<file path="src/rtl/pulse_pkg.sv">
// Shared definitions for the pulse stretcher / pulse catcher pair:
// FSM state encoding and constant helpers.
package pulse_pkg;

  typedef enum logic [1:0] {
    IDLE    = 2'd0,
    QUAL_HI = 2'd1,
    ACTIVE  = 2'd2,
    QUAL_LO = 2'd3
  } state_e;

  function automatic int clog2(input int v);
    int r;
    r = 0;
    for (int i = 0; i < 31; i++) begin
      if ((1 << i) < v) r = i + 1;
    end
    return r;
  endfunction

  function automatic int max3(input int a, input int b, input int c);
    int m;
    m = (a > b) ? a : b;
    return (m > c) ? m : c;
  endfunction

endpackage

</file>
<file path="src/rtl/sync_bit.sv">
// Single-bit multi-flop synchroniser with synchronous active-high clear.
module sync_bit
  import pulse_pkg::*;
#(
  parameter int STAGES = 2
) (
  input  logic clk,
  input  logic clr,
  input  logic d,
  output logic q
);

  logic [STAGES-1:0] sync_q;
  logic [STAGES-1:0] sync_d;

  always_comb sync_d = {sync_q[STAGES-2:0], d};

  always_ff @(posedge clk) begin
    if (clr) sync_q <= '0;
    else     sync_q <= sync_d;
  end

  assign q = sync_q[STAGES-1];

endmodule

</file>
<file path="src/rtl/pulse_catcher.sv">
// Receive side of the pulse stretcher: synchronise, qualify high/low widths,
// emit one pulse_out per pulse and count. PULSE_TIMEOUT_EN adds a stuck-high flag.
module pulse_catcher
  import pulse_pkg::*;
#(
  parameter int N           = 32,
  parameter int SYNC_STAGES = 2,
  parameter int MIN_HIGH    = 2,
  parameter int MIN_LOW     = 2,
  parameter int MAX_HIGH    = 256
) (
  input  logic         rd_clk,
  input  logic         reset,
  input  logic         pulse_in,
  output logic         pulse_out,
  output logic         busy,
  output logic [N-1:0] count,
  output logic         stuck
);

  localparam int QW = clog2(max3(MIN_HIGH, MIN_LOW, MAX_HIGH)) + 1;
  localparam logic [QW-1:0] MH = QW'(MIN_HIGH);
  localparam logic [QW-1:0] ML = QW'(MIN_LOW);

  logic          s;
  state_e        state_q, state_d;
  logic [QW-1:0] q_q, q_d, q_inc;
  logic          fire;
  logic          pulse_out_q, pulse_out_d;
  logic          busy_q, busy_d;
  logic [N-1:0]  count_q, count_d;

  sync_bit #(.STAGES(SYNC_STAGES)) u_sync (
    .clk (rd_clk),
    .clr (reset),
    .d   (pulse_in),
    .q   (s)
  );

  always_comb begin
    state_d = state_q;
    q_d     = q_q;
    fire    = 1'b0;
    q_inc   = q_q + QW'(1);
    case (state_q)
      IDLE: if (s) begin
        if (MIN_HIGH == 1) begin
          state_d = ACTIVE;
          q_d     = '0;
          fire    = 1'b1;
        end else begin
          state_d = QUAL_HI;
          q_d     = QW'(1);
        end
      end
      QUAL_HI: begin
        if (!s) begin
          state_d = IDLE;
          q_d     = '0;
        end else if (q_inc >= MH) begin
          state_d = ACTIVE;
          q_d     = '0;
          fire    = 1'b1;
        end else begin
          q_d = q_inc;
        end
      end
      ACTIVE: begin
        if (!s) begin
          if (MIN_LOW == 1) begin
            state_d = IDLE;
            q_d     = '0;
          end else begin
            state_d = QUAL_LO;
            q_d     = QW'(1);
          end
        end
`ifdef PULSE_TIMEOUT_EN
        // saturate so a long stuck-high never wraps the counter
        else if (q_q < QW'(MAX_HIGH)) begin
          q_d = q_inc;
        end
`endif
      end
      QUAL_LO: begin
        if (s) begin
          state_d = ACTIVE;
          q_d     = '0;
        end else if (q_inc >= ML) begin
          state_d = IDLE;
          q_d     = '0;
        end else begin
          q_d = q_inc;
        end
      end
      default: begin
        state_d = IDLE;
        q_d     = '0;
      end
    endcase
    pulse_out_d = fire;
    busy_d      = (state_d != IDLE);
    count_d     = fire ? count_q + N'(1) : count_q;
  end

  always_ff @(posedge rd_clk) begin
    if (reset) begin
      state_q     <= IDLE;
      q_q         <= '0;
      pulse_out_q <= 1'b0;
      busy_q      <= 1'b0;
      count_q     <= '0;
    end else begin
      state_q     <= state_d;
      q_q         <= q_d;
      pulse_out_q <= pulse_out_d;
      busy_q      <= busy_d;
      count_q     <= count_d;
    end
  end

`ifdef PULSE_TIMEOUT_EN
  logic stuck_q, stuck_d;

  always_comb begin
    stuck_d = stuck_q | ((state_q == ACTIVE) && s && (q_inc >= QW'(MAX_HIGH)));
  end

  always_ff @(posedge rd_clk) begin
    if (reset) stuck_q <= 1'b0;
    else       stuck_q <= stuck_d;
  end

  assign stuck = stuck_q;
`else
  assign stuck = 1'b0;
`endif

  assign pulse_out = pulse_out_q;
  assign busy      = busy_q;
  assign count     = count_q;

endmodule

</file>
<file path="config.mk">
export PLATFORM = asap7
export DESIGN_NAME = pulse_catcher
export DESIGN_NICKNAME = d
export VERILOG_FILES = /design/src/rtl/pulse_pkg.sv /design/src/rtl/sync_bit.sv /design/src/rtl/pulse_catcher.sv
export SDC_FILE = /design/constraint.sdc
export NUM_CORES = 1
export LEC_CHECK = 0
export BUFFER_PORTS_ARGS = -buffer_cell BUFx2_ASAP7_75t_R
export CORE_UTILIZATION = 60
export CORNER = TC
export CTS_CLUSTER_SIZE = 10
export DETAILED_ROUTE_END_ITERATION = 16
export GPL_ROUTABILITY_DRIVEN = 0
export HOLD_SLACK_MARGIN = 3.0
export PLACE_DENSITY = 0.91
export SETUP_SLACK_MARGIN = 15.0
export SYNTH_ARGS = -nofsm -noshare
export SYNTH_HDL_FRONTEND = slang
export SYNTH_HIERARCHICAL = 1
export SYNTH_MINIMUM_KEEP_SIZE = 0
export SYNTH_SLANG_ARGS = --single-unit
export TNS_END_PERCENT = 20
</file>
<file path="constraint.sdc">
# times in ps, capacitances in fF
create_clock -name rd_clk -period 550 [get_ports rd_clk]
set_input_delay 55 -clock rd_clk [delete_from_list [all_inputs] [get_ports rd_clk]]
set_output_delay 55 -clock rd_clk [all_outputs]
set_load 10 [all_outputs]
</file>
---- After elaboration in Yosys (flattened, before gate mapping) ----
Cells that the tools add are included.
word-level totals
  bits in registers ....................... 47
  bits of input ports ..................... 3
  output and inout bits ................... 35
cells by class
  $add $sub $neg .......................... 2
  magnitude comparators ................... 1
  equality and inequality tests ........... 5
  muxes and demuxes ....................... 16
  reduce and logical (&&, ||, !) cells .... 3
operators with widths
  kind                     number
  $mux W9                  5
  $pmux W9 S4              1
  $add A32 B1 Y32 const B  1
  $mux W2                  6
  $add A9 B1 Y9 const B    1
  $ge A9 B2 Y1 const B     1
  $pmux W2 S4              1
  $eq A2 B2 Y1 const B     2
  $mux W1                  3
  $eq A2 B1 Y1 const B     1
  $logic_not A2 Y1         1
  $ne A2 B1 Y1 const B     1
  $ne A2 B2 Y1 const B     1
  $reduce_and A2 Y1        1
  $reduce_bool A2 Y1       1

---- Logic depth before layout (Yosys ltp) ----
Gate-level depths: netlist (run 1).
  depth in word-level cells ............... 6
  mapped depth ............................ 7
  depth with buffers taken out ............ 5

---- Hierarchy ----
The synthesis (run 1) kept the hierarchy.
modules (own cells, without submodules)
  module         times used  cells each  area each (µm²)  seq. area each (µm²)
  pulse_catcher  1           234         29.058           10.789
  sync_bit       1           6           0.919            0.583

---- Worst setup path before layout (run 1) ----
Ideal clock, no wire load.
  path kind ............................... register to register
  start ................................... reg count_q[0], in the netlist count[0]
  end ..................................... reg count_q[24], in the netlist count[24]
  setup time .............................. 21.0 ps
  arrival ................................. 261.8 ps
  required time ........................... 529.0 ps
  slack ................................... 267.3 ps
  cell stages (with the launch flop) ...... 7
  path buffers ............................ 2
  clock period less this slack ............ 282.7 ps
  path through ............................ DFFHQNx1 OR5x1 OR4x1 BUFx6f BUFx6f OR5x1 OAI21x1
between the ends
  cells in the longest elaborated chain, start to end .. 1
RTL lines
  what                    RTL line              RTL
  from (decl)             pulse_catcher.sv:31   logic [N-1:0] count_q, count_d;
  from (signal assigned)  pulse_catcher.sv:118  count_q <= count_d;
  $add A32 B1 Y32         pulse_catcher.sv:103  count_d = fire ? count_q + N'(1) : count_q;
No other way between the ends.
A chain may end at the register's enable or synchronous reset.

---- Worst setup path in the final report (run 1) ----
  start ................................... reg count_q[0], in the netlist count[0]
  end ..................................... reg count_q[17], in the netlist count[17]
Same word-level chain as after synthesis.

==> impl_metrics.env, run 1 <==
export IMPL_grt_overflow=0
export IMPL_drive_gt1_share_pct=29.7
export IMPL_dp_hpwl_um=377
export IMPL_ios=38
export IMPL_setup_ws_ps=185
export IMPL_crit_type="register to register"
export IMPL_fin_crit_ps=365
export IMPL_start_util_pct=63.3
export IMPL_synthToLayoutAreaGrowth_pct=12.0
export IMPL_tns_ps=0
export IMPL_fin_skew_ps=5.50
export IMPL_ys_seq_elements=39
export IMPL_clockRootBuffer="BUFx2"
export IMPL_synthCells=240
export IMPL_preCtsSetupSlack_ps=190
export IMPL_p_leak_uw=0.0313
export IMPL_grt_pass1_vias=2026
export IMPL_cap_violations=0
export IMPL_drt_iter0_drc=20
export IMPL_setup_violations=0
export IMPL_hold_viol=0
export IMPL_syn_area_um2=30.0
export IMPL_cts_setup_buffers=0
export IMPL_status="complete, no violations"
export IMPL_routed_via_density=6.83
export IMPL_critPathCaptureType="register"
export IMPL_core_area_um2=47.4
export IMPL_avgSynthCellArea_um2=0.125
export IMPL_clkLatencyLatePin_ps=54
export IMPL_rsz0062_at_grt="no"
export IMPL_ys_types=23
export IMPL_synth_top_area_share_pct=37.9
export IMPL_synth_fp_nets=243
export IMPL_required_ps=590
export IMPL_cp_top_family="simple AND/OR/NAND/NOR gates"
export IMPL_worst_pin_slew_ps=171
export IMPL_yosysWarnings=33
export IMPL_min_period_over_period_pct=66.3
export IMPL_wl_per_cell_um=1.63
export IMPL_io_buffers=36
export IMPL_cp_slowest_cell="OR4x1"
export IMPL_drt_pass1_iter_count=4
export IMPL_crit_path_cell_trace="OR5x1, OR4x1, BUFx3, OR3x1, AOI21x1"
export IMPL_diodes=0
export IMPL_ctsResizeCount=0
export IMPL_slew_headroom_pct=46.6
export IMPL_clk_pin_slew_ps=37
export IMPL_yosys_area_top_type="DFFHQNx1"
export IMPL_cp_num_buf_inv=1
export IMPL_postCtsHoldBufs=0
export IMPL_cts_tree="done"
export IMPL_numCtsBuffers=5
export IMPL_ant_nets=0
export IMPL_vias=2157
export IMPL_drt_drc_violations_left=0
export IMPL_powerDensity_mw_per_mm2=4560
export IMPL_arrival_ps=405
export IMPL_wl_um=515
export IMPL_cp_start_kind="register"
export IMPL_die_area_um2=82.2
export IMPL_timing_fmax_mhz=2740
export IMPL_numClockSinks=39
export IMPL_hold_path_class="input port to register"
export IMPL_cp_max_fo=18
export IMPL_regArea_um2=11.4
export IMPL_grt_pass1_wl_um=856
export IMPL_nets=268
export IMPL_synth_area_leaders="DFFHQNx1, OAI21x1, OR5x1"
export IMPL_gr_usage_all_layers_pct=8.23
export IMPL_fp_dieH_um=9.07
export IMPL_drv_slew=0
export IMPL_grt_max_degree=25
export IMPL_rows=25
export IMPL_nFillCells=248
export IMPL_multi_input_area_um2=15.3
export IMPL_seq_area_frac_synth_pct=37.9
export IMPL_clockBufferDepth=2
export IMPL_slowest_delay_ps=99
export IMPL_htree_levels=2
export IMPL_fp_dieW_um=9.07
export IMPL_peakVddDrop_v=0.00175
## layout by cell type, fill, tap and decap left out
cell,n
AND2x2,5
INVx2,1
AND2x4,1
AND3x1,16
AOI21x1,2
OR4x1,16
XNOR2x2,6
OR5x1,17
NAND2x1,6
OR2x2,19
OR3x1,18
BUFx24,1
OA211x2,2
BUFx3,1
OAI21x1,23
NOR3x1,9
DFFHQNx1,39
NOR2x1,3
INVx1,36
BUFx10,1
BUFx2,42
AO21x1,1
TIELOx1,1
## final cells by class
class / instances / area share (%)
flip-flops and latches: 39 / 33.9
repair buffers: 37 / 8.08
multi-input cells: 144 / 45.5
clock buffers: 8 / 3.21
well taps: 50 / 4.34
inverters: 37 / 4.87
tie cells: 1 / 0.130
## state kept, by name, indices dropped and copies added, names as in the netlist
name and count:
u_sync/sync_q 2, q_q 1, state_q 2, count 32, busy 1, pulse_out 1
## synth_stat cells
| cell | n |
|---|---|
| OR2x2 | 19 |
| XNOR2x2 | 6 |
| NOR2x1 | 3 |
| AOI21x1 | 2 |
| AO21x1 | 1 |
| BUFx6f | 2 |
| NOR3x1 | 9 |
| INVx2 | 1 |
| OR3x1 | 18 |
| OAI21x1 | 23 |
| BUFx4f | 1 |
| BUFx2 | 10 |
| OA211x2 | 2 |
| BUFx3 | 6 |
| DFFHQNx1 | 39 |
| TIELOx1 | 1 |
| NAND2x1 | 6 |
| AND2x4 | 1 |
| AND3x1 | 16 |
| AND2x2 | 5 |
| OR4x1 | 16 |
| INVx1 | 36 |
| OR5x1 | 17 |
## power breakdown
part / internal, µW / switching [µW] / leakage [µW]
clock: 36.6 / 28.2 / 0.00143
combinational: 1.07 / 3.24 / 0.0214
sequential: 83.7 / 0.272 / 0.00855
## worst paths after layout
path / endpoint / cells past startpoint / startpoint / slack (ps)
setup reg to reg: count[17]$_SDFFE_PP0P_ / 5 / count[0]$_SDFFE_PP0P_ / 185
hold / removal: u_sync/sync_q[0]$_SDFF_PP0_ / 2 / pulse_in / 15
setup / recovery: count[17]$_SDFFE_PP0P_ / 5 / count[0]$_SDFFE_PP0P_ / 185
hold reg to reg: u_sync/sync_q[1]$_SDFF_PP0_ / 1 / u_sync/sync_q[0]$_SDFF_PP0_ / 50
## kinds of logic (layout without fill, tap and decap cells)
kind of cell | Yosys count | after routing | synth area share [%]
AO/OA/AOI/OAI | 28 | 28 | 10.8
XOR/XNOR | 6 | 6 | 3.21
buffers and inverters | 56 | 82 | 11.0
flip-flops | 39 | 39 | 37.9
other | 1 | 1 | 0.146
AND/OR/NAND/NOR | 110 | 110 | 36.9
## worst reg2reg max path: cells and delay by family, from the launching register on
| family | cells | stage delay (ps) |
|---|---|---|
| flops | 1 | 74 |
| compound gates | 1 | 13 |
| buf+inv | 1 | 63 |
| simple gates | 3 | 202 |
## metrics by stage
| step | total power [µW] | cells | cell area, µm² | hold WS (ps) | util (%) |
|---|---|---|---|---|---|
| 3_3_place_gp | 92.1 | 308 | 32.5 | 49.4 | 68.6 |
| 6_report | 153 | 316 | 33.6 | 15.1 | 70.8 |
| 2_1_floorplan | 91.8 | 240 | 30.0 | 47.7 | - |
| 5_1_grt | 156 | 316 | 33.6 | 11.0 | 70.8 |
| 4_1_cts | 153 | 316 | 33.6 | 14.4 | 70.8 |
| 3_5_place_dp | 92.2 | 308 | 32.5 | 50.2 | 68.6 |
## layer usage
| layer | routed length (µm) | up-vias | share of wire [%] | track usage (%) |
|---|---|---|---|---|
| M3 | 263 | 131 | 51 | 16.7 |
| M4 | 47 | 27 | 9.1 | 2.90 |
| M1 | - | 867 | - | - |
| M5 | 19 | 0 | 3.7 | 3.14 |
| M6 | 0 | 0 | 0 | 0 |
| M2 | 184 | 1132 | 36 | 17.3 |
| M7 | 0 | - | 0 | 0 |
No activity file was read; power rests on OpenSTA's default activity.
==> inputs of run 2 (changes only) <==
CORE_UTILIZATION = 51   (was 60)
PLACE_DENSITY = 0.83   (was 0.91)
clock period = 290 ps   (was 550 ps; I/O delays follow)
==> run 2 against run 1 <==
Clock skew is 0.83 ps higher. Fmax increased by 35%. Clock power rose by 43%. Combinational power up 110%. Register-to-register slack got worse by 160 ps. Critical path type unchanged. First-iteration DRC count is 100% higher.
==> impl_metrics.env, run 2 (synthesis gave the netlist of run 1 again) <==
export IMPL_status="complete, no violations"
export IMPL_p_sw_uw=64.4
export IMPL_crit_path_cell_trace="BUFx3, OR4x1, OR4x1, OR5x1, OAI21x1"
export IMPL_wl_um=561
export IMPL_clockRootBuffer="BUFx2"
export IMPL_p_clk_share_pct=35.6
export IMPL_crit_type="register to register"
export IMPL_dp_hpwl_um=418
export IMPL_setup_ws_ps=20.6
export IMPL_grt_pass1_wl_um=914
export IMPL_diodes=0
export IMPL_cap_violations=0
export IMPL_hold_viol=0
export IMPL_grt_overflow=0
export IMPL_fp_dieH_um=9.67
export IMPL_grt_max_degree=25
export IMPL_cts_tree="done"
export IMPL_clkLatencyLatePin_ps=56
export IMPL_seqPwrFrac_pct=60.9
export IMPL_drive_gt1_share_pct=39.2
export IMPL_cp_top_family="simple AND/OR/NAND/NOR gates"
export IMPL_hold_path_class="input port to register"
export IMPL_numClockSinks=39
export IMPL_min_period_over_period_pct=92.9
export IMPL_most_common_layout_cells="BUFx2, DFFHQNx1, BUFx3"
export IMPL_dr_max_layer_used="M5"
export IMPL_tns_ps=0
export IMPL_p_leak_uw=0.0392
export IMPL_required_ps=331
export IMPL_rows=28
export IMPL_wl_per_cell_um=1.55
export IMPL_vias=2313
export IMPL_arrival_ps=310
export IMPL_critPathCaptureType="register"
export IMPL_gr_usage_all_layers_pct=7.66
export IMPL_path_common_cell="OR4x1"
export IMPL_peakVddDrop_v=0.00179
export IMPL_holdWs_ps=12.0
export IMPL_powerDensity_mw_per_mm2=7060
export IMPL_clk_pin_slew_ps=42
export IMPL_cp_start_kind="register"
export IMPL_p_sw_share_pct=24.6
export IMPL_slowest_delay_ps=70
export IMPL_cp_num_buf_inv=1
export IMPL_htree_levels=2
export IMPL_numCtsBuffers=5
export IMPL_combPwrFrac_pct=3.5
export IMPL_route_m4_wl_um=57
export IMPL_routed_via_density=6.39
export IMPL_fp_dieW_um=9.67
export IMPL_grt_pass1_vias=2200
export IMPL_fin_skew_ps=6.33
export IMPL_largest_reg_flops=32
export IMPL_drv_slew=0
export IMPL_cp_max_fo=5
export IMPL_start_util_pct=52.1
export IMPL_nets=308
export IMPL_routedLengthm2_um=201
export IMPL_ios=38
export IMPL_timing_fmax_mhz=3710
export IMPL_final_cells=362
export IMPL_fin_crit_ps=269
export IMPL_drt_drc_violations_left=0
export IMPL_io_buffers=36
export IMPL_worst_pin_slew_ps=91.0
export IMPL_setup_violations=0
export IMPL_ant_nets=0
export IMPL_place_inst=340
export IMPL_preCtsSetupSlack_ps=16.8
export IMPL_slew_headroom_pct=71.5
export IMPL_drt_pass1_iter_count=4
export IMPL_internal_power_uw=197
export IMPL_clockBufferDepth=2
export IMPL_cp_slowest_cell="DFFHQNx1"
export IMPL_core_area_um2=57.6
export IMPL_wl_m3_um=279
export IMPL_drt_iter0_drc=40
export IMPL_layout_commonest_cell="BUFx2"
export IMPL_synthToLayoutAreaGrowth_pct=23.5
export IMPL_die_area_um2=93.4
export IMPL_rsz0062_at_grt="yes"
export IMPL_final_util_pct=64.3
-- run 2: final cells by class --
type                    instances  area, µm²
repair buffers                 77       6.24
multi-input cells             144       15.4
well taps                      56       1.63
fillers                       310       20.5
clock inverters                 2      0.175
flip-flops and latches         39       11.4
inverters                      37       1.63
tie cells                       1     0.0437
clock buffers                   6      0.569
-- run 2: path summary, 6_finish.rpt --
kind                                     from                     endpoint  slack [ps]  depth (start not counted)
setup reg to reg       count[10]$_SDFFE_PP0P_       count[28]$_SDFFE_PP0P_          21                          5
hold reg to reg   u_sync/sync_q[0]$_SDFF_PP0_  u_sync/sync_q[1]$_SDFF_PP0_          49                          1
hold / removal                          reset         pulse_out$_SDFF_PP0_          12                          2
setup / recovery       count[10]$_SDFFE_PP0P_       count[28]$_SDFFE_PP0P_          21                          5
-- run 2: power groups by stage --
stage | registers, µW | clock network [µW] | logic (µW)
floorplan | 167 | 0 | 7.54
global placement | 167 | 0 | 8.51
detailed placement | 167 | 0 | 8.62
CTS | 159 | 92.7 | 8.87
global route | 159 | 97.3 | 9.53
finish | 159 | 93.1 | 9.14
-- run 2: stage by stage --
stage | instance area, µm² | total power [µW]
floorplan | 30.0 | 174
global placement | 35.0 | 175
detailed placement | 35.0 | 175
CTS | 35.9 | 261
global route | 37.0 | 266
finish | 37.0 | 262
-- run 2: what timing repair did --
item,CTS,global route
pin swaps,0,3
setup endpoints to repair,5,5
endpoints found under the hold margin,1,1
hold buffers,1,1
resized for setup,1,1
setup buffers,1,11
-- run 2: routing by layer --
| metal | vias to the layer above | global-route usage (%) |
|---|---|---|
| M1 | 947 | - |
| M2 | 1205 | 15.7 |
| M3 | 132 | 15.8 |
| M4 | 29 | 3.04 |
| M5 | 0 | 2.60 |
| M6 | 0 | 0 |
| M7 | - | 0 |
==> inputs of run 3 (changes only) <==
CORE_UTILIZATION = 30   (was 51)
PLACE_DENSITY = 0.57   (was 0.83)
==> run 3 against run 2 <==
Register-to-register slack worse by 4 ps. Combinational power is 3.1% higher. Largest cell class unchanged. Worst setup slack lost 3.6 ps. Critical endpoint unchanged. Power grew 0.32%. First-iteration DRC count increased by 18%. Sequential power hardly changed. Cell count grew 3.3%.
==> impl_metrics.env, run 3 (synthesis gave the netlist of run 1 again) <==
export IMPL_path_common_cell="OR4x1"
export IMPL_drt_iter0_drc=47
export IMPL_diodes=0
export IMPL_hold_viol=0
export IMPL_drt_drc_violations_left=0
export IMPL_fp_dieH_um=12.0
export IMPL_seqPwrFrac_pct=60.7
export IMPL_combPwrFrac_pct=3.6
export IMPL_dp_hpwl_um=440
export IMPL_grt_pass1_wl_um=985
export IMPL_rsz0062_at_grt="yes"
export IMPL_hold_path_class="input port to register"
export IMPL_slowest_delay_ps=69
export IMPL_cap_violations=0
export IMPL_layout_commonest_cell="BUFx2"
export IMPL_ios=38
export IMPL_tns_ps=0
export IMPL_p_clk_share_pct=35.7
export IMPL_cp_max_fo=5
export IMPL_drv_slew=0
export IMPL_wl_per_cell_um=1.56
export IMPL_cp_top_family="simple AND/OR/NAND/NOR gates"
export IMPL_clkLatencyLatePin_ps=55
export IMPL_cp_num_buf_inv=1
export IMPL_synthToLayoutAreaGrowth_pct=24.0
export IMPL_worst_pin_slew_ps=71.7
export IMPL_status="complete, no violations"
export IMPL_p_sw_uw=61.0
export IMPL_crit_path_cell_trace="BUFx3, OR4x1, OR4x1, OR5x1, OAI21x1"
export IMPL_clk_pin_slew_ps=37
export IMPL_cts_tree="done"
export IMPL_internal_power_uw=201
export IMPL_cp_start_kind="register"
export IMPL_fp_dieW_um=12.0
export IMPL_grt_overflow=0
export IMPL_start_util_pct=31.0
export IMPL_cp_slowest_cell="DFFHQNx1"
export IMPL_peakVddDrop_v=0.00181
export IMPL_grt_max_degree=24
export IMPL_grt_pass1_vias=2159
export IMPL_worstHoldPathCells=3
export IMPL_nets=304
export IMPL_arrival_ps=313
export IMPL_wl_um=583
export IMPL_p_leak_uw=0.0383
export IMPL_powerDensity_mw_per_mm2=7060
export IMPL_slew_headroom_pct=77.6
export IMPL_clockBufferDepth=2
export IMPL_core_area_um2=96.6
export IMPL_worst_path_stages=5
export IMPL_numClockSinks=39
export IMPL_largest_reg_flops=32
export IMPL_ant_nets=0
export IMPL_fin_skew_ps=5.39
export IMPL_numCtsBuffers=5
export IMPL_routed_via_density=6.05
export IMPL_timing_fmax_mhz=3660
export IMPL_drive_gt1_share_pct=38.1
export IMPL_crit_type="register to register"
export IMPL_p_sw_share_pct=23.3
export IMPL_die_area_um2=144
export IMPL_io_buffers=36
export IMPL_htree_levels=2
export IMPL_drt_pass1_iter_count=2
export IMPL_vias=2261
export IMPL_clockRootBuffer="BUFx2"
export IMPL_fin_crit_ps=273
export IMPL_critPathCaptureType="register"
export IMPL_gr_usage_all_layers_pct=5.09
export IMPL_setup_violations=0
export IMPL_required_ps=330
export IMPL_rows=36
export IMPL_reg2regPathDepth=5
export IMPL_most_common_layout_cells="BUFx2, DFFHQNx1, INVx1"
export IMPL_min_period_over_period_pct=94.1
export IMPL_power_uw=262
==> run 3: changes by cell type in the layout (fill, tap and decap cells not counted), sizes merged <==
cell and change:
INV -1, BUF -3
==> run 3: through the flow <==
| stage | instances | hold slack [ps] | utilization, % | setup slack [ps] | instance area (µm²) |
|---|---|---|---|---|---|
| after floorplan | 240 | 24.5 | - | 7.27 | 30.0 |
| after global placement | 360 | 50.0 | 37.1 | 11.2 | 35.8 |
| after detailed placement | 360 | 49.5 | 37.1 | 7.97 | 35.8 |
| after CTS | 372 | 4.39 | 38.3 | 13.8 | 37.0 |
| after global routing | 374 | 13.8 | 38.5 | 9.67 | 37.2 |
| final | 374 | 13.5 | 38.5 | 17.0 | 37.2 |
==> run 3: repair_timing <==
action / 4_1_cts / 5_1_grt
setup endpoints to repair: 12 / 17
setup buffers: 2 / 1
hold endpoints to repair: 1 / 1
pin swaps: 2 / 2
hold buffers: 1 / 1
resized for setup: 1 / 1
cloned: 1 / 0
==> run 3: worst reg2reg max path, stage delays in order, from the launching register on <==
cell and delay [ps]:
DFFHQNx1 69, BUFx3 31, OR4x1 39, OR4x1 53
OR5x1 57, OAI21x1 10
==> run 3: final cells by class <==
type,instances,area (µm²)
clock buffers,7,0.685
multi-input cells,144,15.3
tie cells,1,0.0437
flip-flops and latches,39,11.4
inverters,37,1.63
well taps,72,2.10
clock inverters,1,0.0729
repair buffers,73,5.99
fillers,504,59.4
==> run 3: worst paths after layout <==
check / end / slack, ps / from
setup / recovery: count[28]$_SDFFE_PP0P_ / 17 / count[10]$_SDFFE_PP0P_
hold / removal: count[2]$_SDFFE_PP0P_ / 14 / reset
setup reg to reg: count[28]$_SDFFE_PP0P_ / 17 / count[10]$_SDFFE_PP0P_
hold reg to reg: u_sync/sync_q[1]$_SDFF_PP0_ / 48 / u_sync/sync_q[0]$_SDFF_PP0_
==> run 3: power by group through the flow <==
stage | clock (µW) | sequential [µW] | combinational, µW
floorplan | 0 | 167 | 7.54
global placement | 0 | 167 | 8.95
detailed placement | 0 | 167 | 8.97
CTS | 95.1 | 159 | 9.23
global route | 98.5 | 159 | 9.97
finish | 93.7 | 159 | 9.42
==> run 3: metal layers <==
metal / part of all wire (%) / vias to the layer above / routed length [µm] / GRT usage, %
M1: - / 939 / - / -
M2: 44 / 1210 / 259 / 11.9
M3: 48 / 85 / 278 / 9.95
M4: 5.7 / 27 / 33 / 1.87
M5: 2.1 / 0 / 12 / 1.04
M6: 0 / 0 / 0 / 0
M7: 0 / - / 0 / 0
